## src/rtl/alu_ctrl_q.sv

```systemverilog
// WISC-SP22 ALU control decoder feeding a 2-entry skid FIFO with HALT blocking.
// Define ALU_CTRL_PERF_EN to build the saturating issue/stall performance counters.
module alu_ctrl_q (
  input  logic        clk,
  input  logic        rst,
  input  logic        flush,
  input  logic [15:0] instr,
  input  logic        in_valid,
  output logic        in_ready,
  output logic        out_valid,
  input  logic        out_ready,
  output logic        add,
  output logic        x_or,
  output logic        and_,
  output logic        shift_rotate,
  output logic        left_right,
  output logic        btr,
  output logic        slbi,
  output logic        lbi,
  output logic        branch,
  output logic        invA,
  output logic        invB,
  output logic        Cin,
  output logic        sign,
  output logic        halt_op,
  output logic [15:0] issue_cnt,
  output logic [15:0] stall_cnt
);

  typedef enum logic [1:0] {
    EMPTY = 2'd0,
    ONE   = 2'd1,
    FULL  = 2'd2
  } state_t;

  localparam int BW     = 14;
  localparam int B_ADD  = 13;
  localparam int B_XOR  = 12;
  localparam int B_AND  = 11;
  localparam int B_SR   = 10;
  localparam int B_LR   = 9;
  localparam int B_BTR  = 8;
  localparam int B_SLBI = 7;
  localparam int B_LBI  = 6;
  localparam int B_BR   = 5;
  localparam int B_INVA = 4;
  localparam int B_INVB = 3;
  localparam int B_CIN  = 2;
  localparam int B_SIGN = 1;
  localparam int B_HALT = 0;

  state_t        state_reg, state_next;
  logic          halted_reg, halted_next;
  logic [BW-1:0] head_reg, head_next;
  logic [BW-1:0] tail_reg, tail_next;
  logic [BW-1:0] dec_bundle;
  logic [BW-1:0] head_out;
  logic [4:0]    opcode;
  logic [1:0]    func;
  logic          push, pop;
  logic          unused_instr_bits;

  assign opcode            = instr[15:11];
  assign func              = instr[1:0];
  assign unused_instr_bits = ^instr[10:2];

  always_comb begin
    dec_bundle = '0;
    case (opcode)
      5'b00000: dec_bundle[B_HALT] = 1'b1;
      5'b01000, 5'b10000, 5'b10001, 5'b10011, 5'b11111:
        dec_bundle[B_ADD] = 1'b1;
      5'b01001: begin
        dec_bundle[B_ADD]  = 1'b1;
        dec_bundle[B_INVA] = 1'b1;
        dec_bundle[B_CIN]  = 1'b1;
      end
      5'b01010: dec_bundle[B_XOR] = 1'b1;
      5'b01011: begin
        dec_bundle[B_AND]  = 1'b1;
        dec_bundle[B_INVB] = 1'b1;
      end
      5'b10100: dec_bundle[B_LR] = 1'b1;
      5'b10101: begin
        dec_bundle[B_SR] = 1'b1;
        dec_bundle[B_LR] = 1'b1;
      end
      5'b10110: dec_bundle = '0;
      5'b10111: dec_bundle[B_SR] = 1'b1;
      5'b11011: begin
        // Register-format arithmetic: func selects ADD/SUB/XOR/ANDN
        case (func)
          2'b00: dec_bundle[B_ADD] = 1'b1;
          2'b01: begin
            dec_bundle[B_ADD]  = 1'b1;
            dec_bundle[B_INVA] = 1'b1;
            dec_bundle[B_CIN]  = 1'b1;
          end
          2'b10: dec_bundle[B_XOR] = 1'b1;
          default: begin
            dec_bundle[B_AND]  = 1'b1;
            dec_bundle[B_INVB] = 1'b1;
          end
        endcase
      end
      5'b11010: begin
        case (func)
          2'b00: dec_bundle[B_LR] = 1'b1;
          2'b01: begin
            dec_bundle[B_SR] = 1'b1;
            dec_bundle[B_LR] = 1'b1;
          end
          2'b10: dec_bundle = '0;
          default: dec_bundle[B_SR] = 1'b1;
        endcase
      end
      5'b11001: dec_bundle[B_BTR] = 1'b1;
      5'b10010: dec_bundle[B_SLBI] = 1'b1;
      5'b11000: begin
        dec_bundle[B_LBI] = 1'b1;
        dec_bundle[B_ADD] = 1'b1;
      end
      5'b01100, 5'b01101, 5'b01110, 5'b01111: begin
        dec_bundle[B_BR]  = 1'b1;
        dec_bundle[B_ADD] = 1'b1;
      end
      5'b11100, 5'b11101, 5'b11110: begin
        dec_bundle[B_ADD]  = 1'b1;
        dec_bundle[B_INVB] = 1'b1;
        dec_bundle[B_CIN]  = 1'b1;
        dec_bundle[B_SIGN] = 1'b1;
      end
      default: dec_bundle = '0;
    endcase
  end

  assign in_ready  = (state_reg != FULL) & ~halted_reg;
  assign out_valid = (state_reg != EMPTY);
  assign push      = in_valid & in_ready;
  assign pop       = out_valid & out_ready;

  always_comb begin
    state_next  = state_reg;
    halted_next = halted_reg;
    head_next   = head_reg;
    tail_next   = tail_reg;
    if (flush) begin
      state_next  = EMPTY;
      halted_next = 1'b0;
    end else begin
      case (state_reg)
        EMPTY: begin
          if (push) begin
            head_next  = dec_bundle;
            state_next = ONE;
          end
        end
        ONE: begin
          case ({push, pop})
            2'b10: begin
              tail_next  = dec_bundle;
              state_next = FULL;
            end
            2'b01: state_next = EMPTY;
            2'b11: head_next = dec_bundle;
            default: state_next = ONE;
          endcase
        end
        FULL: begin
          // in_ready is low here, so only a pop can move the queue
          if (pop) begin
            head_next  = tail_reg;
            state_next = ONE;
          end
        end
        default: state_next = EMPTY;
      endcase
      if (push && dec_bundle[B_HALT]) halted_next = 1'b1;
    end
  end

  always_ff @(posedge clk) begin
    if (rst) begin
      state_reg  <= EMPTY;
      halted_reg <= 1'b0;
      head_reg   <= '0;
      tail_reg   <= '0;
    end else begin
      state_reg  <= state_next;
      halted_reg <= halted_next;
      head_reg   <= head_next;
      tail_reg   <= tail_next;
    end
  end

  // Stale head contents must never leak out while the queue is empty
  genvar gi;
  generate
    for (gi = 0; gi < BW; gi++) begin : g_head_gate
      assign head_out[gi] = head_reg[gi] & out_valid;
    end
  endgenerate

  assign add          = head_out[B_ADD];
  assign x_or         = head_out[B_XOR];
  assign and_         = head_out[B_AND];
  assign shift_rotate = head_out[B_SR];
  assign left_right   = head_out[B_LR];
  assign btr          = head_out[B_BTR];
  assign slbi         = head_out[B_SLBI];
  assign lbi          = head_out[B_LBI];
  assign branch       = head_out[B_BR];
  assign invA         = head_out[B_INVA];
  assign invB         = head_out[B_INVB];
  assign Cin          = head_out[B_CIN];
  assign sign         = head_out[B_SIGN];
  assign halt_op      = head_out[B_HALT];

`ifdef ALU_CTRL_PERF_EN
  logic [15:0] issue_cnt_reg, stall_cnt_reg;

  always_ff @(posedge clk) begin
    if (rst) begin
      issue_cnt_reg <= '0;
      stall_cnt_reg <= '0;
    end else begin
      if (pop && (issue_cnt_reg != 16'hFFFF))
        issue_cnt_reg <= issue_cnt_reg + 16'd1;
      if (out_valid && !out_ready && (stall_cnt_reg != 16'hFFFF))
        stall_cnt_reg <= stall_cnt_reg + 16'd1;
    end
  end

  assign issue_cnt = issue_cnt_reg;
  assign stall_cnt = stall_cnt_reg;
`else
  assign issue_cnt = 16'd0;
  assign stall_cnt = 16'd0;
`endif

endmodule
```

## config.mk

```make
export PLATFORM = ihp-sg13g2
export DESIGN_NAME = alu_ctrl_q
export DESIGN_NICKNAME = d
export VERILOG_FILES = /design/src/rtl/alu_ctrl_q.sv
export SDC_FILE = /design/constraint.sdc
export NUM_CORES = 1
export LEC_CHECK = 0
export ABC_CLOCK_PERIOD_IN_PS = 1900
export BUFFER_PORTS_ARGS = -buffer_cell sg13g2_buf_2
export CAP_MARGIN = 20
export CELL_PAD_IN_SITES_DETAIL_PLACEMENT = 1
export CELL_PAD_IN_SITES_GLOBAL_PLACEMENT = 2
export CORE_MARGIN = 20
export CORE_UTILIZATION = 34
export CTS_CLUSTER_DIAMETER = 150
export DETAILED_ROUTE_END_ITERATION = 10
export GPL_TIMING_DRIVEN = 1
export PLACE_DENSITY_LB_ADDON = 0.15
export SETUP_SLACK_MARGIN = 0.15
export SLEW_MARGIN = 20
export SYNTH_ARGS = -nofsm -noshare
export SYNTH_HDL_FRONTEND = slang
export SYNTH_SLANG_ARGS = --single-unit
```

## constraint.sdc

```tcl
create_clock -name clk -period 1.9 [get_ports clk]
set_input_delay 0.19 -clock clk [delete_from_list [all_inputs] [get_ports clk]]
set_output_delay 0.19 -clock clk [all_outputs]
set_load 0.02 [all_outputs]
```

==> reports/metrics.cfg, run 1 <==
[sta]
setup_viol = 0
hold_viol = 0
rsz0062_at_grt = no
setup_tns_ns = 0
slew-limit-headroom_pct = 87.1
drv_fanout = 0
drv_slew = 0
min_period_over_period_pct = 70.1
timing.fmax_mhz = 750
min_period_ns = 1.33
finClkSkew_ns = 0.00889
worstMarginPinSlew_ns = 0.324

[die]
taps = 0
start_util_pct = 35.7
ioPinCount = 69
die-height_um = 143
die_x_um = 143
core-area_um2 = 10100
row_count = 26
die-area_um2 = 20400

[detailed_routing]
drt-pass1-iter-count = 6
drt_iter0_drc = 93
viasPerCell = 5.27
drt.antenna.violating_nets = 0
vias = 1756
wire_per_inst_um = 24.4
drc = 0
routed_wl_mm = 8.12

[finish]
diodes = 0
post_layout_nonfiller_instances = 333
nets = 355
drive_gt1_share_pct = 12.3
area_growth_syn_to_layout_pct = 15.7
nFillCells = 765

[synthesis]
synthMuxAreaShare_pct = 0
netlist_area_um2 = 3610
synthesis.instances = 264
yosys.area_share.simple_pct = 27.3
synth_cell_types = 31
avgSynthCellArea_um2 = 13.7
synth_area_leader_cell = dfrbpq_1
synth_compound_area_share_pct = 16.9
synth-xor-area-share_pct = 0.403
yosysWarnings = 1
synth_comb_area_leader = simple AND/OR/NAND/NOR gates
ys_ff_latch = 31
synth.yosys.seq_area_share_pct = 42.1
yosys.area.top_type_share_pct = 42.1
post_synth_main_area_contributors = dfrbpq_1 (42%), a21oi_1 (8.6%), buf_1 (8.3%)

[clocking]
clock_sinks = 31
cts_made_buffers = 9
ctsHtreeMaxLevel = 3
ctsRootBufferMaster = buf_4
cts_setup_buffers = 0
clock_path_buffers = 2
clk_pin_slew_worst_paths_ns = 0.04
cts_hold_buf = 0
ctsResizeCount = 0
insertion_delay_ns = 0.23
cts_tree = done

[critical_path]
reg2reg_slack_ns = 0.61
worstPathArrival_ns = 1.14
start_kind = register
worst-r2r-cell-count = 6
critPathCaptureType = primary output
worstSetupPathType = reg2out
crit_fanout = 8
required_ns = 1.71

[grt]
track_usage_pct = 5.79
use_metal4_pct = 0
overflow = 0
grt_pass1_wl_mm = 12.5
use_metal2_pct = 13.9
top_usage_layer = Metal2
grt_max_degree = 9
antenna_found_initial = 0
grt_pass1_vias = 1907
use_metal3_pct = 9.70

[placement]
globalplace.congestion = 0.501
port-buffer-count = 27
dp.cells = 323
hpwl_mm = 6.45

[power_and_ir_drop]
leakage_nw = 349
ir_worst_vdd_v = 0.00355
p_per_area_nw_per_um2 = 332

[worst_hold_path]
whs_path_depth = 2
hold_path_class = in2reg

[status]
outcome = finished, final reports clean

[job]
cap_violations = 0

==> worst paths after layout <==
path	from	end
worst max register to register	state_reg[0]	head_reg[13]
worst min-delay path	rst	tail_reg[11]
worst min register to register	tail_reg[10]	tail_reg[10]
worst max-delay path	state_reg[1]	x_or
==> synthesized netlist by cell type, drive strengths merged <==
| master | number |
|---|---|
| a22oi | 3 |
| inv | 13 |
| a221oi | 3 |
| nand2 | 23 |
| nand3b | 4 |
| nor2 | 16 |
| tiehi | 1 |
| xnor2 | 1 |
| or4 | 1 |
| nor2b | 19 |
| tielo | 1 |
| nand2b | 5 |
| or2 | 3 |
| dfrbpq | 31 |
| and3 | 2 |
| nor3 | 12 |
| o21ai | 19 |
| nand3 | 3 |
| and4 | 1 |
| and2 | 7 |
| a21o | 4 |
| a21oi | 34 |
| nand4 | 4 |
| buf | 48 |
| nor4 | 6 |
==> metrics by stage <==
step	hold WS, ns	util (%)	worst slack [ns]	total power, W	cell area [um^2]
floorplan	0.249	-	0.932	0.00103	4050
global placement	0.282	40.0	0.640	0.00105	4040
detailed placement	0.290	40.0	0.581	0.00106	4040
CTS	0.140	41.3	0.514	0.00140	4170
global route	0.136	41.3	0.394	0.00144	4170
finish	0.139	41.3	0.567	0.00138	4170
==> layout by cell type, fill, tap and decap left out, types with 7 or more instances in the layout <==
cell type / n
a21oi_1: 34
and2_1: 7
buf_1: 19
buf_2: 27
buf_4: 9
dfrbpq_1: 31
inv_1: 14
nand2_1: 23
nor2_1: 16
nor2b_1: 19
nor3_1: 10
o21ai_1: 19
tiehi: 31
tielo: 32
==> final cells by class <==
class | count | area, um^2 | share of cell area, %
Timing Repair Buffer | 46 | 383 | 9.18
Clock inverter | 1 | 5.44 | 0.130
Inverter | 13 | 70.8 | 1.70
Multi-Input combinational cell | 170 | 1610 | 38.5
Tie cell | 63 | 457 | 11.0
Clock buffer | 9 | 131 | 3.13
Sequential cell | 31 | 1520 | 36.4
==> cells by family (layout without fill, tap and decap cells) <==
logic type	Yosys count	after routing
buf+inv	61	69
xor+xnor	1	1
simple gates	106	106
flops	31	31
other cells	2	63
compound gates	63	63
==> per-layer routing <==
metal	routed length, um	vias up
Metal1	-	956
Metal3	3910	11
Metal2	4180	789
Metal5	0	-
Metal4	40	0
==> power breakdown <==
| group | internal [W] | switching, W |
|---|---|---|
| Combinational | 0.0000403 | 0.0000976 |
| Sequential | 0.000904 | 0.00000601 |
| Clock | 0.000174 | 0.000162 |
| Total | 0.00112 | 0.000265 |
==> worst max-delay path, cell delays in order (launching register included) <==
cell and delay (ns):
dfrbpq_1 0.24, nor2_1 0.28, buf_1 0.23, nor2b_1 0.06
buf_2 0.10
No activity file was read; power rests on OpenSTA's default activity.
==> inputs of run 2 (changes only) <==
--- a/config.mk
+++ b/config.mk
@@ -5,13 +5,13 @@
 export SDC_FILE = /design/constraint.sdc
 export NUM_CORES = 1
 export LEC_CHECK = 0
-export ABC_CLOCK_PERIOD_IN_PS = 1900
+export ABC_CLOCK_PERIOD_IN_PS = 1200
 export BUFFER_PORTS_ARGS = -buffer_cell sg13g2_buf_2
 export CAP_MARGIN = 20
 export CELL_PAD_IN_SITES_DETAIL_PLACEMENT = 1
 export CELL_PAD_IN_SITES_GLOBAL_PLACEMENT = 2
 export CORE_MARGIN = 20
-export CORE_UTILIZATION = 34
+export CORE_UTILIZATION = 28
 export CTS_CLUSTER_DIAMETER = 150
 export DETAILED_ROUTE_END_ITERATION = 10
 export GPL_TIMING_DRIVEN = 1
==> constraint.sdc (replaced) <==
create_clock -name clk -period 1.2 [get_ports clk]
set_input_delay 0.12 -clock clk [delete_from_list [all_inputs] [get_ports clk]]
set_output_delay 0.12 -clock clk [all_outputs]
set_load 0.02 [all_outputs]
==> reports/metrics.cfg, run 2 (synthesis gave the netlist of run 1 again) <==
[status]
outcome = finished, final reports clean

[critical_path]
r2r_end = tail_reg[13]
critPathCaptureType = register
reg2reg_slack_ns = 0.14  ; -0.47 ns
worst-r2r-cell-count = 7  ; +1
worstPathArrival_ns = 1.17  ; +0.03 ns
timing.rr.start = halted_reg
worstSetupPathType = reg2reg
crit_fanout = 6  ; -2
required_ns = 1.31  ; -0.40 ns
start_kind = register

[worst_hold_path]
whs_path_depth = 2  ; unchanged
holdPathEnd = state_reg[1]
hold_start = out_ready
hold_path_class = in2reg

[die]
die-area_um2 = 23600  ; +15%
ioPinCount = 69  ; unchanged
taps = 0  ; unchanged
core-area_um2 = 12400  ; +23%
start_util_pct = 29.0  ; -6.7 points
die_x_um = 153  ; +7.3%
die-height_um = 153  ; +7.3%
row_count = 29  ; +12%

[finish]
final_util_pct = 38.2  ; -3.1 points
drive_gt1_share_pct = 22.0  ; +9.6 points
area_growth_syn_to_layout_pct = 31.7
nFillCells = 943  ; +23%
nets = 391  ; +10%
final_common_cell = buf_1
layout_common_cells = buf_1 (35), buf_2 (34), tielo (32)
diodes = 0  ; unchanged

[sta]
drv_slew = 0  ; unchanged
min_period_over_period_pct = 88.7
hold_viol = 0  ; unchanged
slew-limit-headroom_pct = 91.6  ; +4.6 points
finClkSkew_ns = 0.00535  ; -0.00353 ns
drv_fanout = 0  ; unchanged
rsz0062_at_grt = yes
min_period_ns = 1.06
timing.fmax_mhz = 939
worstMarginPinSlew_ns = 0.210  ; -0.114 ns
setup_tns_ns = 0  ; unchanged
whs_ns = 0.0795  ; -0.0596 ns
setup_viol = 0  ; unchanged

[clocking]
ctsRootBufferMaster = buf_4
cts_hold_buf = 0  ; unchanged
clock_sinks = 31  ; unchanged
clock_path_buffers = 2  ; unchanged
clk_pin_slew_worst_paths_ns = 0.04  ; about the same
insertion_delay_ns = 0.23  ; about the same
ctsHtreeMaxLevel = 3  ; unchanged
cts_made_buffers = 9  ; unchanged
cts_tree = done

[power_and_ir_drop]
leakage_nw = 464  ; +33%
p_per_area_nw_per_um2 = 476  ; +43%
ir_worst_vdd_v = 0.00501  ; +41%

[grt]
grt_max_degree = 9  ; unchanged
overflow = 0  ; unchanged
antenna_found_initial = 0  ; unchanged
grt_pass1_vias = 2094  ; +9.8%
grt_pass1_wl_mm = 13.5  ; +7.3%
track_usage_pct = 5.18  ; -0.61 points

[detailed_routing]
viasPerCell = 5.22  ; -0.97%
drt.antenna.violating_nets = 0  ; unchanged
drt_iter0_drc = 63  ; -32%
wl_metal2_mm = 4.50  ; +7.9%
drc = 0  ; unchanged
wire_per_inst_um = 24.0  ; -1.8%
dr_wl_metal3_mm = 4.17  ; +6.8%
drt-pass1-iter-count = 4  ; -2
wl_metal4_um = 165  ; +310%
vias = 1927  ; +9.7%
routed_wl_mm = 8.84  ; +8.9%

[job]
cap_violations = 0  ; unchanged

[placement]
port-buffer-count = 27  ; unchanged
globalplace.congestion = 0.496  ; -0.90%
hpwl_mm = 6.82  ; +5.7%

==> run 2: layer usage <==
| metal | share of wire, % | vias up | GRT usage (%) |
|---|---|---|---|
| Metal1 | - | 1030 | - |
| Metal3 | 47 | 26 | 8.57 |
| Metal5 | 0 | - | 0 |
| Metal2 | 51 | 871 | 12.5 |
| Metal4 | 1.9 | 0 | 0.0583 |
==> run 2: where the power goes <==
part | total (W) | internal (W) | switching [W]
sequential | 0.00144 | 0.00143 | 0.0000102
clock | 0.000550 | 0.000277 | 0.000273
combinational | 0.000266 | 0.0000966 | 0.000170
total | 0.00226 | 0.00181 | 0.000453
==> run 2: what timing repair did <==
action	CTS	global route
cloned	0	0
hold endpoints to repair	0	0
resized for setup	17	30
pin swaps	5	11
endpoints found under the setup margin	37	44
setup buffers	14	9
==> run 2: metrics by stage <==
step	worst slack [ns]	std cells	power (W)	area [um^2]
6_report	0.135	369	0.00226	4750
5_1_grt	0.0460	369	0.00235	4750
4_1_cts	0.134	360	0.00225	4500
3_5_place_dp	0.0796	336	0.00168	4180
3_3_place_gp	0.0974	336	0.00168	4180
2_1_floorplan	0.232	325	0.00164	4050
==> run 2: worst max-delay path: stages, from the launching register on <==
cell,delay [ns]
dfrbpq_2,0.19
nand2b_2,0.14
buf_2,0.10
nor4_2,0.16
buf_8,0.13
buf_1,0.06
and3_1,0.12
a221oi_1,0.06
==> run 2: worst max path at each step <==
stage | from | end | slack (ns) | depth (start not counted)
3_3_place_gp | state_reg[0] | head_reg[12] | 0.1 | 6
6_report | halted_reg | tail_reg[13] | 0.14 | 7
3_5_place_dp | state_reg[0] | head_reg[5] | 0.08 | 6
4_1_cts | halted_reg | head_reg[12] | 0.13 | 6
5_1_grt | state_reg[1] | state_reg[1] | 0.05 | 9
2_1_floorplan | halted_reg | tail_reg[13] | 0.23 | 5
==> run 2: area by class of cell <==
| type | count | area, um^2 | area share (%) |
|---|---|---|---|
| Multi-Input combinational cell | 170 | 1700 | 35.7 |
| Sequential cell | 31 | 1520 | 32.1 |
| Timing Repair Buffer | 82 | 864 | 18.2 |
| Tie cell | 63 | 457 | 9.63 |
| Clock buffer | 9 | 131 | 2.75 |
| Inverter | 13 | 70.8 | 1.49 |
| Clock inverter | 1 | 5.44 | 0.115 |
